===== src/rtl/pstats_cntr_bank_if.sv =====
// Host read port of the statistics counter bank: one-cycle strobe in,
// registered data and valid pulse out.
interface pstats_cntr_bank_if #(
  parameter int g_cnt_width  = 32,
  parameter int g_addr_width = 4
);
  logic                    rd_req_i;
  logic [g_addr_width-1:0] rd_addr_i;
  logic [g_cnt_width-1:0]  rd_data_o;
  logic                    rd_valid_o;

  modport master (output rd_req_i, output rd_addr_i, input rd_data_o, input rd_valid_o);
  modport slave  (input rd_req_i, input rd_addr_i, output rd_data_o, output rd_valid_o);
endinterface


===== src/rtl/pstats_cntr_bank.sv =====
// Multi-port statistics counter bank: per-event pre-accumulators folded by a
// round-robin scanner into a wide counter array, read through a registered port.
module pstats_cntr_bank #(
  parameter int g_nports      = 2,
  parameter int g_cnt_pp      = 8,
  parameter int g_cnt_width   = 32,
  parameter int g_acc_width   = 5,
  parameter bit g_saturate    = 1'b1,
  parameter bit g_clr_on_read = 1'b0
) (
  input  logic                           clk_i,
  input  logic                           rst_i,
  input  logic [g_nports*g_cnt_pp-1:0]   events_i,
  input  logic                           clr_i,
  pstats_cntr_bank_if.slave              host,
  output logic [g_nports-1:0]            ovf_o,
  output logic [g_nports-1:0]            lost_o,
  output logic                           scan_wrap_o
);
  localparam int N  = g_nports * g_cnt_pp;
  localparam int AW = (N > 1) ? $clog2(N) : 1;
  localparam logic [AW-1:0]          LAST     = AW'(N - 1);
  localparam logic [AW-1:0]          SCAN_ONE = {{(AW-1){1'b0}}, 1'b1};
  localparam logic [g_acc_width-1:0] ACC_ONE  = {{(g_acc_width-1){1'b0}}, 1'b1};
  localparam logic [g_acc_width-1:0] ACC_MAX  = '1;
  localparam logic [g_cnt_width-1:0] CNT_MAX  = '1;

  logic [g_cnt_width-1:0] mem [N];
  logic [g_acc_width-1:0] acc [N];
  logic [AW-1:0]          scan_idx;
  logic [AW-1:0]          s1_idx;
  logic                   s1_vld;
  logic [g_acc_width-1:0] snap;
  logic [g_cnt_width-1:0] cur;

  logic [g_cnt_width:0]   sum;
  logic                   sum_ovf;
  logic [g_cnt_width-1:0] wr_val;
  logic                   rd_in_range;
  logic                   rd_hit_wr;
  logic                   wr_hit_scan;
  logic                   cor_hit_scan;

  always_comb begin
    sum          = {1'b0, cur} + (g_cnt_width+1)'(snap);
    sum_ovf      = sum[g_cnt_width];
    wr_val       = (sum_ovf && g_saturate) ? CNT_MAX : sum[g_cnt_width-1:0];
    rd_in_range  = int'(host.rd_addr_i) < N;
    rd_hit_wr    = s1_vld && (s1_idx == host.rd_addr_i);
    wr_hit_scan  = s1_vld && (s1_idx == scan_idx);
    cor_hit_scan = g_clr_on_read && host.rd_req_i && rd_in_range &&
                   (host.rd_addr_i == scan_idx);
  end

  always_ff @(posedge clk_i) begin
    if (rst_i || clr_i) begin
      for (int i = 0; i < N; i++) begin
        mem[i] <= '0;
        acc[i] <= '0;
      end
      scan_idx        <= '0;
      s1_idx          <= '0;
      s1_vld          <= 1'b0;
      snap            <= '0;
      cur             <= '0;
      ovf_o           <= '0;
      lost_o          <= '0;
      scan_wrap_o     <= 1'b0;
      host.rd_data_o  <= '0;
      host.rd_valid_o <= 1'b0;
    end else begin
      // The accumulator being scanned restarts from this cycle's event.
      for (int i = 0; i < N; i++) begin
        if (scan_idx == AW'(i)) begin
          acc[i] <= {{(g_acc_width-1){1'b0}}, events_i[i]};
        end else if (events_i[i]) begin
          if (acc[i] == ACC_MAX) lost_o[i / g_cnt_pp] <= 1'b1;
          else                   acc[i] <= acc[i] + ACC_ONE;
        end
      end

      snap   <= acc[scan_idx];
      s1_idx <= scan_idx;
      s1_vld <= 1'b1;
      if (cor_hit_scan)     cur <= '0;
      else if (wr_hit_scan) cur <= wr_val;
      else                  cur <= mem[scan_idx];
      scan_idx    <= (scan_idx == LAST) ? '0 : scan_idx + SCAN_ONE;
      scan_wrap_o <= (scan_idx == LAST);

      if (s1_vld) begin
        mem[s1_idx] <= wr_val;
        for (int i = 0; i < N; i++)
          if (sum_ovf && (s1_idx == AW'(i))) ovf_o[i / g_cnt_pp] <= 1'b1;
      end

      // Read is write-first; a clear-on-read overrides the same-cycle fold.
      host.rd_valid_o <= host.rd_req_i;
      if (host.rd_req_i) begin
        if (!rd_in_range)   host.rd_data_o <= '0;
        else if (rd_hit_wr) host.rd_data_o <= wr_val;
        else                host.rd_data_o <= mem[host.rd_addr_i];
        if (g_clr_on_read && rd_in_range) mem[host.rd_addr_i] <= '0;
      end
    end
  end
endmodule

===== src/flat_wrapper.sv =====
// flat-port wrapper written by rule: the top's interface ports become plain ports
module pstats_cntr_bank_flat 
#(
  parameter int g_nports      = 2,
  parameter int g_cnt_pp      = 8,
  parameter int g_cnt_width   = 32,
  parameter int g_acc_width   = 5,
  parameter bit g_saturate    = 1'b1,
  parameter bit g_clr_on_read = 1'b0
)
  (clk_i, rst_i, events_i, clr_i, ovf_o, lost_o, scan_wrap_o, host_rd_req_i, host_rd_addr_i, host_rd_data_o, host_rd_valid_o);
  pstats_cntr_bank_if #(.g_cnt_width(g_cnt_width)) host_i ();
  input  logic clk_i;
  input  logic rst_i;
  input  logic [g_nports*g_cnt_pp-1:0] events_i;
  input  logic clr_i;
  output logic [g_nports-1:0] ovf_o;
  output logic [g_nports-1:0] lost_o;
  output logic scan_wrap_o;
  input wire logic [$bits(host_i.rd_req_i)-1:0] host_rd_req_i;
  input wire logic [$bits(host_i.rd_addr_i)-1:0] host_rd_addr_i;
  output wire logic [$bits(host_i.rd_data_o)-1:0] host_rd_data_o;
  output wire logic [$bits(host_i.rd_valid_o)-1:0] host_rd_valid_o;
  assign host_i.rd_req_i = host_rd_req_i;
  assign host_i.rd_addr_i = host_rd_addr_i;
  assign host_rd_data_o = host_i.rd_data_o;
  assign host_rd_valid_o = host_i.rd_valid_o;
  pstats_cntr_bank #(.g_nports(g_nports), .g_cnt_pp(g_cnt_pp), .g_cnt_width(g_cnt_width), .g_acc_width(g_acc_width), .g_saturate(g_saturate), .g_clr_on_read(g_clr_on_read)) u_core (.clk_i(clk_i), .rst_i(rst_i), .events_i(events_i), .clr_i(clr_i), .host(host_i), .ovf_o(ovf_o), .lost_o(lost_o), .scan_wrap_o(scan_wrap_o));
endmodule

===== config.mk =====
export PLATFORM = ihp-sg13g2
export DESIGN_NAME = pstats_cntr_bank_flat
export DESIGN_NICKNAME = d
export VERILOG_FILES = /design/src/rtl/pstats_cntr_bank_if.sv /design/src/rtl/pstats_cntr_bank.sv /design/src/flat_wrapper.sv
export SDC_FILE = /design/constraint.sdc
export NUM_CORES = 1
export LEC_CHECK = 0
export BUFFER_PORTS_ARGS = -buffer_cell sg13g2_buf_1
export CAP_MARGIN = 20
export CORE_MARGIN = 20
export CORE_UTILIZATION = 50
export CTS_CLUSTER_DIAMETER = 40
export CTS_CLUSTER_SIZE = 8
export DETAILED_ROUTE_END_ITERATION = 8
export GPL_TIMING_DRIVEN = 1
export PLACE_DENSITY = 0.68
export SLEW_MARGIN = 5
export SYNTH_ARGS = -nofsm -noshare
export SYNTH_HDL_FRONTEND = slang
export SYNTH_SLANG_ARGS = --single-unit

===== constraint.sdc =====
create_clock -name clk_i -period 1.83 [get_ports clk_i]
set_input_delay 0.0915 -clock clk_i [delete_from_list [all_inputs] [get_ports clk_i]]
set_output_delay 0.0915 -clock clk_i [all_outputs]
set_load 0.05 [all_outputs]

======== Yosys cells after proc, flatten, opt, wreduce, memory -nomap -nowiden ========
Memory sizes are Yosys's and may differ from the RTL's. A register that Yosys moved wholly into a read port is not among the register bits.
Index checks and enable logic that the tools add are counted.
storage, ports and cells
  bits in registers ....................... 15
  latch bits .............................. 0
  RAM bits ................................ 592
  memory bits (read-only) ................. 0
  input port bits ......................... 24
  output and inout bits ................... 38
  word-level logic and storage cells ...... 367
  memories kept ........................... 2
cells by class
  add/sub/neg operators ................... 18
  $mul .................................... 0
  divide/modulo/power cells ............... 0
  order comparisons ....................... 0
  equal/unequal tests ..................... 46
  shift-type cells ........................ 0
  mux-type cells .......................... 236
  bitwise operators ....................... 32
  reductions and logical operators ........ 25
memories
  name        words  width  rd ports  clocked after memory_dff  wr ports  RTL line                text
  u_core.mem  16     32     2         2                         16        pstats_cntr_bank.sv:28  logic [g_cnt_width-1:0] mem [N];
  u_core.acc  16     5      17        1                         16        pstats_cntr_bank.sv:29  logic [g_acc_width-1:0] acc [N];
operator list
  kind                 number
  $mux 1               201
  $mux 5               32
  $add 5x1->5 const B  16
  $eq 5x5->1 const B   16
  $eq 4x4->1 const B   16
  $mux 32              2
  $add 32x5->33        1
  $eq 4x3->1 const B   8
  $or 1x1->1           32
  $reduce_or 32->1     1
  $eq 4x2->1 const B   4
  $logic_and 1x1->1    16
  $reduce_bool 8->1    2
  $eq 4x1->1 const B   2
  $logic_not 4->1      2
  $add 4x1->4 const B  1
  $mux 4               1
  $reduce_and 2->1     2
  $reduce_or 2->1      1
  $logic_or 1x1->1     1

======== Depth between registers and ports, before layout ========
Gate-level depths: netlist of the first run.
An unclocked memory read counts as a cell.
  word-level depth ........................ 27
  depth in mapped cells ................... 14
  gate-level depth less buffers ........... 7

======== Worst setup path after synthesis of the first run ========
No wires, ideal clock.
  path type ............................... register to register
  from .................................... register, netlist name u_core.cur[17]
  to ...................................... register, netlist name u_core.host.rd_data_o[12]
  setup time .............................. 0.138 ns
  arrival ................................. 1.347 ns
  required time ........................... 1.692 ns
  slack ................................... 0.345 ns
  cell stages (with the launch flop) ...... 14
  path buffers ............................ 7
  period minus slack after synthesis ...... 1.485 ns
  cell sequence ........................... dfrbpq_1 > buf_8 > nand4_1 > buf_4 > nor4_2 > buf_4 > nand3_1 > buf_4 > nor2_2 > buf_8 > nor2_2 > buf_8 > buf_8 > a221oi_1

==> reports/results.tsv, run 1 <==
metric	value	unit
design_area	85600	sq um
drt-metal2-wl	76.8	mm
dp.cells	4211	
syn_inst	3368	
cts_sinks	676	
drive_above_1_share	11.7	%
port_buffers	61	
power.leakage	3780	nW
grt_max_degree	17	
relSlewSlack	82.7	%
wl_per_cell	33.6	um
ys_seq_area_share	48.3	%
grt.overflow.total	0	
viasPerCell	6.60	
crit_type	flop to flop	
cts_tree	built	
nNetsFinal	4502	
ir_drop	21.3	mV
clockBufferDepth	4	
clk_pin_slew	0.02	ns
endpoint_kind	flop	
drv_cap	0	
r2r_slack	0.06	ns
synth-seq-cells	676	
arrival	2.07	ns
root_buffer	buf_16	
die_w	410	um
core	136000	sq um
yosys.cell_types.count	36	
numCtsBuffers	184	
stdcell_count	4578	
max_freq	565	MHz
holdWs	0.168	ns
place.gp.congestion	0.505	
worstSkewPairLatency	0.44	ns
antenna_found_initial	0	
drt-pass1-iter-count	5	
ys_warn_count	1	
tns	0	ns
fillers	6319	
violations	max-fanout violations	
avgSynthCellArea	20.4	sq um
dominantRegCellSynth	dfrbpq_1	
outcome	finished with violations	
grt_pass1_vias	30000	
io_pins	62	
placed_cell_area	74100	sq um
syn-cell-area	68600	sq um
finClkSkew	0.0614	ns
die_y	410	um
insertedDiodeCount	0	
grt_usage	11.6	%
cp_max_fo	8	
grt_pass1_wl	228	mm
critPathMaxStageDelay	0.22	ns
cts-htree-levels	5	
hpwl	113	mm
fp.dieArea	168000	sq um
worstHoldPathType	input pin to flop	
wl_metal4	6.23	mm
metal3_length	70.5	mm
initial_core_util	50.5	%
powerDensity	533	nW/um^2
nWellTaps	0	
tightest_slew	0.435	ns
drc_errors	0	
drv_fanout	1	
slew_viol_final	0	
worstPathCellList	nand4_1 > nor3_2 > and3_1 > buf_1 > nand4_1 > o21ai_1 > buf_2 > buf_2 > o21ai_1	
min_period	1.77	ns
rsz0062_at_grt	true	
power	0.0457	W
area_growth	24.8	%
dr_total_vias	30200	
layout_worst_path_cycle_share	96.7	%
wl	154	mm
start_kind	flop	
crit_path_top_delay_cell	dfrbpq_1	
final-setup-viol-count	0	
rows	97	
ant_nets	0	
drtIter0Drc	1944	
required	2.13	ns
finalHoldViolCount	0	
## state kept, by name, summed over array words and instances, names as in the netlist
name and count:
u_core.ovf_o 2, u_core.host.rd_data_o 32, u_core.lost_o 2, u_core.acc 80
u_core.s1_idx 4, u_core.host.rd_valid_o 1, u_core.mem 512, u_core.cur 32
u_core.snap 5, u_core.scan_idx 4, u_core.scan_wrap_o 1, u_core.s1_vld 1
## timing repair
item	CTS	global route
cloned	0	0
pin swaps	2	21
endpoints found under the setup margin	24	380
hold endpoints to repair	56	4
setup buffers	3	60
resized for setup	3	73
hold buffers	16	2
## per-stage QoR
stage	worst slack (ns)	util (%)
CTS	0.00421	62.5
detailed placement	-0.00839	54.6
global route	-0.0624	63.1
finish	0.0599	63.1
global placement	0.0292	54.6
floorplan	0.345	-
## layout by cell type (no fill, tap or decap), drive strengths merged, types with 26 or more instances in the layout
cell type / n
nor3: 38
buf: 952
inv: 87
nand4: 36
and2: 57
mux4: 340
tiehi: 676
dfrbpq: 676
nor2: 112
a21oi: 86
xor2: 26
nand2: 132
o21ai: 595
nand3: 540
and4: 27
## Yosys cell counts (11+ instances only)
| library cell | n | area share [%] |
|---|---|---|
| xnor2_1 | 24 | 0.51 |
| xor2_1 | 26 | 0.55 |
| buf_2 | 145 | 1.9 |
| nand4_1 | 36 | 0.57 |
| nand2_1 | 130 | 1.4 |
| buf_1 | 241 | 2.6 |
| a21oi_1 | 86 | 1.1 |
| buf_8 | 46 | 1.6 |
| buf_4 | 56 | 1.2 |
| dfrbpq_1 | 676 | 48 |
| nor3_1 | 35 | 0.46 |
| inv_1 | 32 | 0.25 |
| and4_1 | 27 | 0.57 |
| mux2_1 | 22 | 0.58 |
| a221oi_1 | 21 | 0.44 |
| a22oi_1 | 19 | 0.30 |
| nor2b_1 | 21 | 0.28 |
| mux4_1 | 340 | 19 |
| nand3_1 | 540 | 7.1 |
| and2_1 | 57 | 0.75 |
| nor4_1 | 11 | 0.17 |
| nor2_1 | 108 | 1.1 |
| o21ai_1 | 595 | 7.9 |
| and3_1 | 24 | 0.44 |
| a21o_1 | 13 | 0.24 |
## final timing paths
path                    start                       end  depth (start not counted)
max             u_core.cur[8]         u_core.mem[4][22]                          9
min                     clr_i  u_core.host.rd_data_o[4]                          6
max reg2reg     u_core.cur[8]         u_core.mem[4][22]                          9
min reg2reg  u_core.acc[4][2]          u_core.acc[4][2]                          2
## power by group
group,internal [W],switching [W]
clock network,0.0175,0.00648
logic,0.000811,0.000760
registers,0.0201,0.0000320
## routing by layer
| layer | track usage, % | vias up | share of wire (%) |
|---|---|---|---|
| Metal1 | - | 15000 | - |
| Metal3 | 19.4 | 908 | 46 |
| Metal5 | 0.0629 | - | 0.19 |
| Metal2 | 27.3 | 14200 | 50 |
| Metal4 | 0.321 | 12 | 4.1 |
## worst max-delay path: cells and delay by family (launching register included)
| family | cells | cell delay [ns] |
|---|---|---|
| compound gates | 2 | 0.22 |
| flops | 1 | 0.22 |
| buf+inv | 3 | 0.45 |
| simple gates | 4 | 0.76 |
## final cells by class
cell class,count,area [sq um],share of cell area [%]
clock buffer,231,9930,11.6
sequential,676,33100,38.7
inverter,32,174,0.203
tie,676,4910,5.73
multi-input combinational,2169,30400,35.5
timing repair buffer,739,6680,7.80
clock inverter,55,415,0.485
## kinds of logic (layout without fill, tap and decap cells)
group                     Yosys count  count (layout)  share of synthesized area, %
and+or+nand+nor                  1022            1022                          13.5
AOI/OAI and AO/OA                 735             735                          10.0
DFF                               676             676                          48.3
buffers and inverters             522            1057                          7.62
muxes                             362             362                          19.5
xor gates and xnor gates           50              50                          1.06
other                               1             676                        0.0106
(Power assumes the default switching activity.)
==> inputs of run 2 (changes only) <==
--- a/config.mk
+++ b/config.mk
@@ -8,12 +8,13 @@
 export BUFFER_PORTS_ARGS = -buffer_cell sg13g2_buf_1
 export CAP_MARGIN = 20
 export CORE_MARGIN = 20
-export CORE_UTILIZATION = 50
+export CORE_UTILIZATION = 59
 export CTS_CLUSTER_DIAMETER = 40
 export CTS_CLUSTER_SIZE = 8
 export DETAILED_ROUTE_END_ITERATION = 8
 export GPL_TIMING_DRIVEN = 1
-export PLACE_DENSITY = 0.68
+export PLACE_DENSITY = 0.78
+export REMOVE_ABC_BUFFERS = 1
 export SLEW_MARGIN = 5
 export SYNTH_ARGS = -nofsm -noshare
 export SYNTH_HDL_FRONTEND = slang
==> run 2 against run 1 <==
  * The flow still finishes with violations (max-fanout violations)
  * Clock power is 11% lower
  * Sequential share of layout area is 0.85 points higher
  * Hold slack worse by 0.0042 ns
  * Final area is 2.2% lower
  * Clock-buffer cell count is 28 lower
  * Sequential cell count stayed put
  * Routed wire length is 5.1% higher
  * Combinational power hardly changed
  * Fmax is 1.7% lower
  * Non-clock buffer count is 54 lower
  * Global-route usage is 2.6 points higher
  * Sequential power hardly changed
  * Critical path type unchanged
  * Critical endpoint is now u_core.mem[12][21]
  * Largest power group unchanged
  * Highest routed layer unchanged
==> reports/results.tsv, run 2 (synthesized netlist as in run 1, its figures left out) <==
metric	value	unit	change
outcome	finished with violations		
violations	max-fanout violations		
place.gp.congestion	0.487		-3.6%
grt_max_degree	17		unchanged
reg_top3	u_core.mem x512, u_core.acc x80		
arrival	2.05	ns	-0.02 ns
drtIter0Drc	2428		+25%
port_buffers	61		unchanged
largest_reg_flops	512		unchanged
crit_path_top_delay_cell	buf_1		
crit_type	flop to flop		
cp_max_fo	8		unchanged
die_y	381	um	-7.2%
powerDensity	516	nW/um^2	-3.3%
worstSkewPairLatency	0.40	ns	-0.04 ns
holdWs	0.163	ns	-0.00419 ns
dr_total_vias	31900		+5.7%
cts-htree-levels	5		unchanged
finalHoldViolCount	0		unchanged
numCtsBuffers	174		-5.4%
viasPerCell	7.09		+7.5%
final-setup-viol-count	0		unchanged
grt.overflow.total	0		unchanged
cts_tree	built		
worstHoldPathType	input pin to flop		
dp.cells	4208		-0.071%
nWellTaps	0		unchanged
preCtsSetupSlack	-0.0409	ns	-0.0325 ns
seq_area	33100	sq um	about the same
required	2.08	ns	-0.05 ns
drt-pass1-iter-count	5		unchanged
ir_drop	13.9	mV	-35%
nNetsFinal	4438		-1.4%
regMostFlops	u_core.mem		
grt_usage	14.2	%	+2.6 points
power.leakage	2600	nW	-31%
hpwl	116	mm	+2.8%
relSlewSlack	79.4	%	-3.2 points
drv_fanout	1		unchanged
wl	162	mm	+5.1%
wl_per_cell	35.9	um	+7.0%
drv_cap	0		unchanged
min_period	1.80	ns	+0.0300 ns
grt_pass1_wl	240	mm	+5.4%
insertedDiodeCount	0		unchanged
initial_core_util	59.9	%	+9.4 points
finalWorstSetupSlack	0.0299	ns	-0.0300 ns
core	114000	sq um	-16%
endpoint_kind	flop		
layout_common_cells	dfrbpq_1, tiehi, o21ai_1		
multiInputGateArea	30300	sq um	-0.34%
rsz0062_at_grt	true		
io_pins	62		unchanged
finClkSkew	0.00896	ns	-0.0525 ns
clockBufferDepth	4		unchanged
root_buffer	buf_16		
stdcell_count	4498		-1.7%
antenna_found_initial	0		unchanged
fillers	4419		-30%
critPathMaxStageDelay	0.22	ns	about the same
cts_sinks	676		unchanged
layout_worst_path_cycle_share	98.4	%	+1.6 points
area_growth	22.1	%	
drive_above_1_share	9.76	%	-1.9 points
rows	89		-8.2%
max_freq	556	MHz	-1.7%
start_kind	flop		
clk_pin_slew	0.02	ns	about the same
worstPathCellList	buf_1 > nand4_1 > nor4_2 > buf_1 > nand2_1 > o21ai_1 > nand2_1 > buf_1 > o21ai_1		
path_delay_family	simple AND/OR/NAND/NOR gates		
drc_errors	0		unchanged
grt_pass1_vias	30700		+2.3%
cpMostUsedCell	buf_1		
path_buf_inv	3		unchanged
slew_viol_final	0		unchanged
ant_nets	0		unchanged
tightest_slew	0.516	ns	+0.0807 ns
fp.dieArea	145000	sq um	-14%
die_w	381	um	-7.2%
==> run 2: final cells by class <==
type | count | share of cell area [%]
repair buffers | 685 | 7.33
tie cells | 676 | 5.86
multi-input cells | 2169 | 36.1
clock inverters | 57 | 0.483
flip-flops and latches | 676 | 39.6
inverters | 32 | 0.208
clock buffers | 203 | 10.4
==> run 2: report_power, final <==
group          total [W]  internal, W  switching, W
clock             0.0214       0.0154       0.00605
combinational    0.00159     0.000809      0.000785
sequential        0.0201       0.0201     0.0000364
total             0.0432       0.0363       0.00687
==> run 2: per-stage QoR <==
step	area, sq um	utilization [%]	total power [W]	TNS (ns)
floorplan	68400	-	0.0216	-3972.48
global placement	74100	64.8	0.0218	-0.0363
detailed placement	74100	64.8	0.0218	-0.312
CTS	83500	73.0	0.0430	0
global route	83700	73.1	0.0438	-0.159
finish	83700	73.1	0.0432	0
==> run 2: timing repair <==
| action | 4_1_cts | 5_1_grt |
|---|---|---|
| resized for setup | 0 | 21 |
| hold buffers | 16 | 0 |
| setup buffers | 0 | 14 |
| endpoints found under the setup margin | 0 | 282 |
| endpoints found under the hold margin | 45 | 0 |
==> run 2: worst paths after layout <==
path | startpoint | cells after the start | slack, ns | end
min reg2reg | u_core.ovf_o[0] | 2 | 0.29 | u_core.ovf_o[0]
max | u_core.cur[15] | 9 | 0.03 | u_core.mem[12][21]
min | clr_i | 4 | 0.16 | u_core.ovf_o[0]
max reg2reg | u_core.cur[15] | 9 | 0.03 | u_core.mem[12][21]
==> run 2: metal layers <==
metal / global-route usage, % / wire length, um / up-vias / share of wire (%)
Metal1: - / - / 14900 / -
Metal5: 0 / 280 / - / 0.17
Metal4: 1.78 / 14800 / 36 / 9.1
Metal2: 36.4 / 81400 / 15100 / 50
Metal3: 20.5 / 65100 / 1839 / 40
==> run 2: worst reg2reg max path, stage delays in order (launching register included) <==
cell and delay, ns:
dfrbpq_1 0.18, buf_1 0.17, nand4_1 0.20, nor4_2 0.19, buf_1 0.15, nand2_1 0.08
o21ai_1 0.13, nand2_1 0.19, buf_1 0.22, o21ai_1 0.14
==> inputs of run 3 (changes only) <==
==> constraint.sdc (replaced) <==
create_clock -name clk_i -period 2 [get_ports clk_i]
set_input_delay 0.1 -clock clk_i [delete_from_list [all_inputs] [get_ports clk_i]]
set_output_delay 0.1 -clock clk_i [all_outputs]
set_load 0.05 [all_outputs]
==> run 3 against run 2 <==
  * The run still ends with max-fanout violations unresolved
  * Via count down 0.73%
  * Register-to-register slack better by 0.06 ns
  * Die area unchanged
  * Critical path type unchanged
==> reports/results.tsv, run 3 (synthesized netlist as in run 1, its figures left out) <==
metric	value	unit	change
outcome	finished with violations		
violations	max-fanout violations		
cts-htree-levels	5		unchanged
cp_max_fo	8		unchanged
powerDensity	477	nW/um^2	-7.4%
core	114000	sq um	unchanged
dr_total_vias	31700		-0.73%
max_freq	523	MHz	-5.9%
nWellTaps	0		unchanged
fp.dieArea	145000	sq um	unchanged
regToRegEndpoint	u_core.mem[3][21]		
final-setup-viol-count	0		unchanged
drv_cap	0		unchanged
endpoint_kind	flop		
drt-pass1-iter-count	5		unchanged
drive_above_1_share	8.79	%	-0.97 points
finalWorstSetupSlack	0.0869	ns	+0.0570 ns
numCtsBuffers	177		+1.7%
grt.overflow.total	0		unchanged
cts_sinks	676		unchanged
slew_viol_final	0		unchanged
initial_core_util	59.9	%	unchanged
worstSkewPairLatency	0.40	ns	about the same
relSlewSlack	75.1	%	-4.3 points
largest_reg_flops	512		unchanged
grt_pass1_vias	30500		-0.61%
drtIter0Drc	2530		+4.2%
preCtsSetupSlack	0.127	ns	+0.168 ns
tightest_slew	0.623	ns	+0.108 ns
wl_per_cell	35.4	um	-1.5%
finalHoldViolCount	0		unchanged
critPathMaxStageDelay	0.32	ns	+0.10 ns
power.leakage	2620	nW	+0.97%
clockBufferDepth	4		unchanged
crit_path_top_delay_cell	nand2_1		
grt_max_degree	17		unchanged
power	0.0398	W	-7.7%
grt_usage	13.9	%	-0.30 points
clk_pin_slew	0.02	ns	about the same
antenna_found_initial	0		unchanged
ant_nets	0		unchanged
hold_path_depth	4		unchanged
start_kind	flop		
hp-start	clr_i		
reg2reg_from	u_core.cur[9]		
finClkSkew	0.0161	ns	+0.00716 ns
seq_area	33100	sq um	unchanged
drv_fanout	1		unchanged
final_util	72.8	%	-0.30 points
root_buffer	buf_16		
worstHoldPathType	input pin to flop		
worstPathCellList	nand4_1 > buf_1 > nor4_2 > nand2_1 > o21ai_1 > nand2_1 > buf_1 > o21ai_1		
arrival	2.17	ns	+0.12 ns
nNetsFinal	4426		-0.27%
holdWs	0.137	ns	-0.0263 ns
cts_tree	built		
crit_type	flop to flop		
io_pins	62		unchanged
hold_end	u_core.s1_vld		
drc_errors	0		unchanged
required	2.26	ns	+0.18 ns
grt_pass1_wl	236	mm	-1.7%
place.gp.congestion	0.484		-0.66%
hpwl	114	mm	-1.9%
area_growth	21.6	%	
viasPerCell	7.06		-0.42%
ir_drop	29.9	mV	+110%
reg_top3	u_core.mem x512, u_core.acc x80		
die_w	381	um	unchanged
fillers	4376		-0.97%
rows	89		unchanged
layout_common_cells	dfrbpq_1, tiehi, o21ai_1		
worst_r2r_path_depth	8		-1
multiInputGateArea	30200	sq um	about the same
layout_worst_path_cycle_share	95.7	%	-2.7 points
r2r_slack	0.09	ns	+0.06 ns
wl	159	mm	-1.8%
min_period	1.91	ns	+0.113 ns
regMostFlops	u_core.mem		
die_y	381	um	unchanged
insertedDiodeCount	0		unchanged
port_buffers	61		unchanged
[run 3: what timing repair did]
item                                   in CTS  in global routing
resized for setup                           0                  5
setup buffers                               0                 16
hold buffers                               16                  0
endpoints found under the hold margin      50                  0
setup endpoints to repair                   0                 91
[run 3: how the worst max path moves through the flow]
stage | start | end | slack (ns) | cells after the start
floorplan | rst_i | u_core.mem[11][24] | -6.70 | 6
global placement | u_core.snap[0] | u_core.mem[14][26] | 0.19 | 8
detailed placement | u_core.cur[0] | u_core.mem[12][26] | 0.13 | 8
CTS | u_core.snap[3] | u_core.mem[15][13] | 0.07 | 8
global route | u_core.cur[17] | u_core.host.rd_data_o[22] | -0.01 | 9
finish | u_core.cur[9] | u_core.mem[3][21] | 0.09 | 8
[run 3: worst max-delay path, delay by kind of cell, from the launching register on]
family / cells / cell delay [ns]
flops: 1 / 0.22
compound gates: 2 / 0.28
simple gates: 4 / 0.93
buf+inv: 2 / 0.34
[run 3: layer usage]
| layer | wire (um) | up-vias | track usage (%) |
|---|---|---|---|
| Metal5 | 229 | - | 0.0189 |
| Metal4 | 12500 | 28 | 1.13 |
| Metal3 | 65400 | 1710 | 20.6 |
| Metal2 | 80400 | 15100 | 35.4 |
| Metal1 | - | 14900 | - |
[run 3: final cells by class]
class | count | share of cell area (%)
Timing Repair Buffer | 670 | 6.77
Multi-Input combinational cell | 2169 | 36.3
Inverter | 32 | 0.209
Tie cell | 676 | 5.88
Clock inverter | 55 | 0.501
Sequential cell | 676 | 39.7
Clock buffer | 206 | 10.7
[run 3: per-stage QoR]
stage	instance area, sq um	setup TNS (ns)	std cells
2_1_floorplan	68400	-3863.60	3553
3_3_place_gp	73600	0	4191
3_5_place_dp	73600	0	4191
4_1_cts	83200	0	4468
5_1_grt	83400	-0.0129	4484
6_report	83400	0	4484
[run 3: power by group]
part	switching, W	total (W)	internal, W
logic	0.000711	0.00144	0.000726
clock network	0.00562	0.0200	0.0143
registers	0.0000332	0.0184	0.0184
total	0.00636	0.0398	0.0334
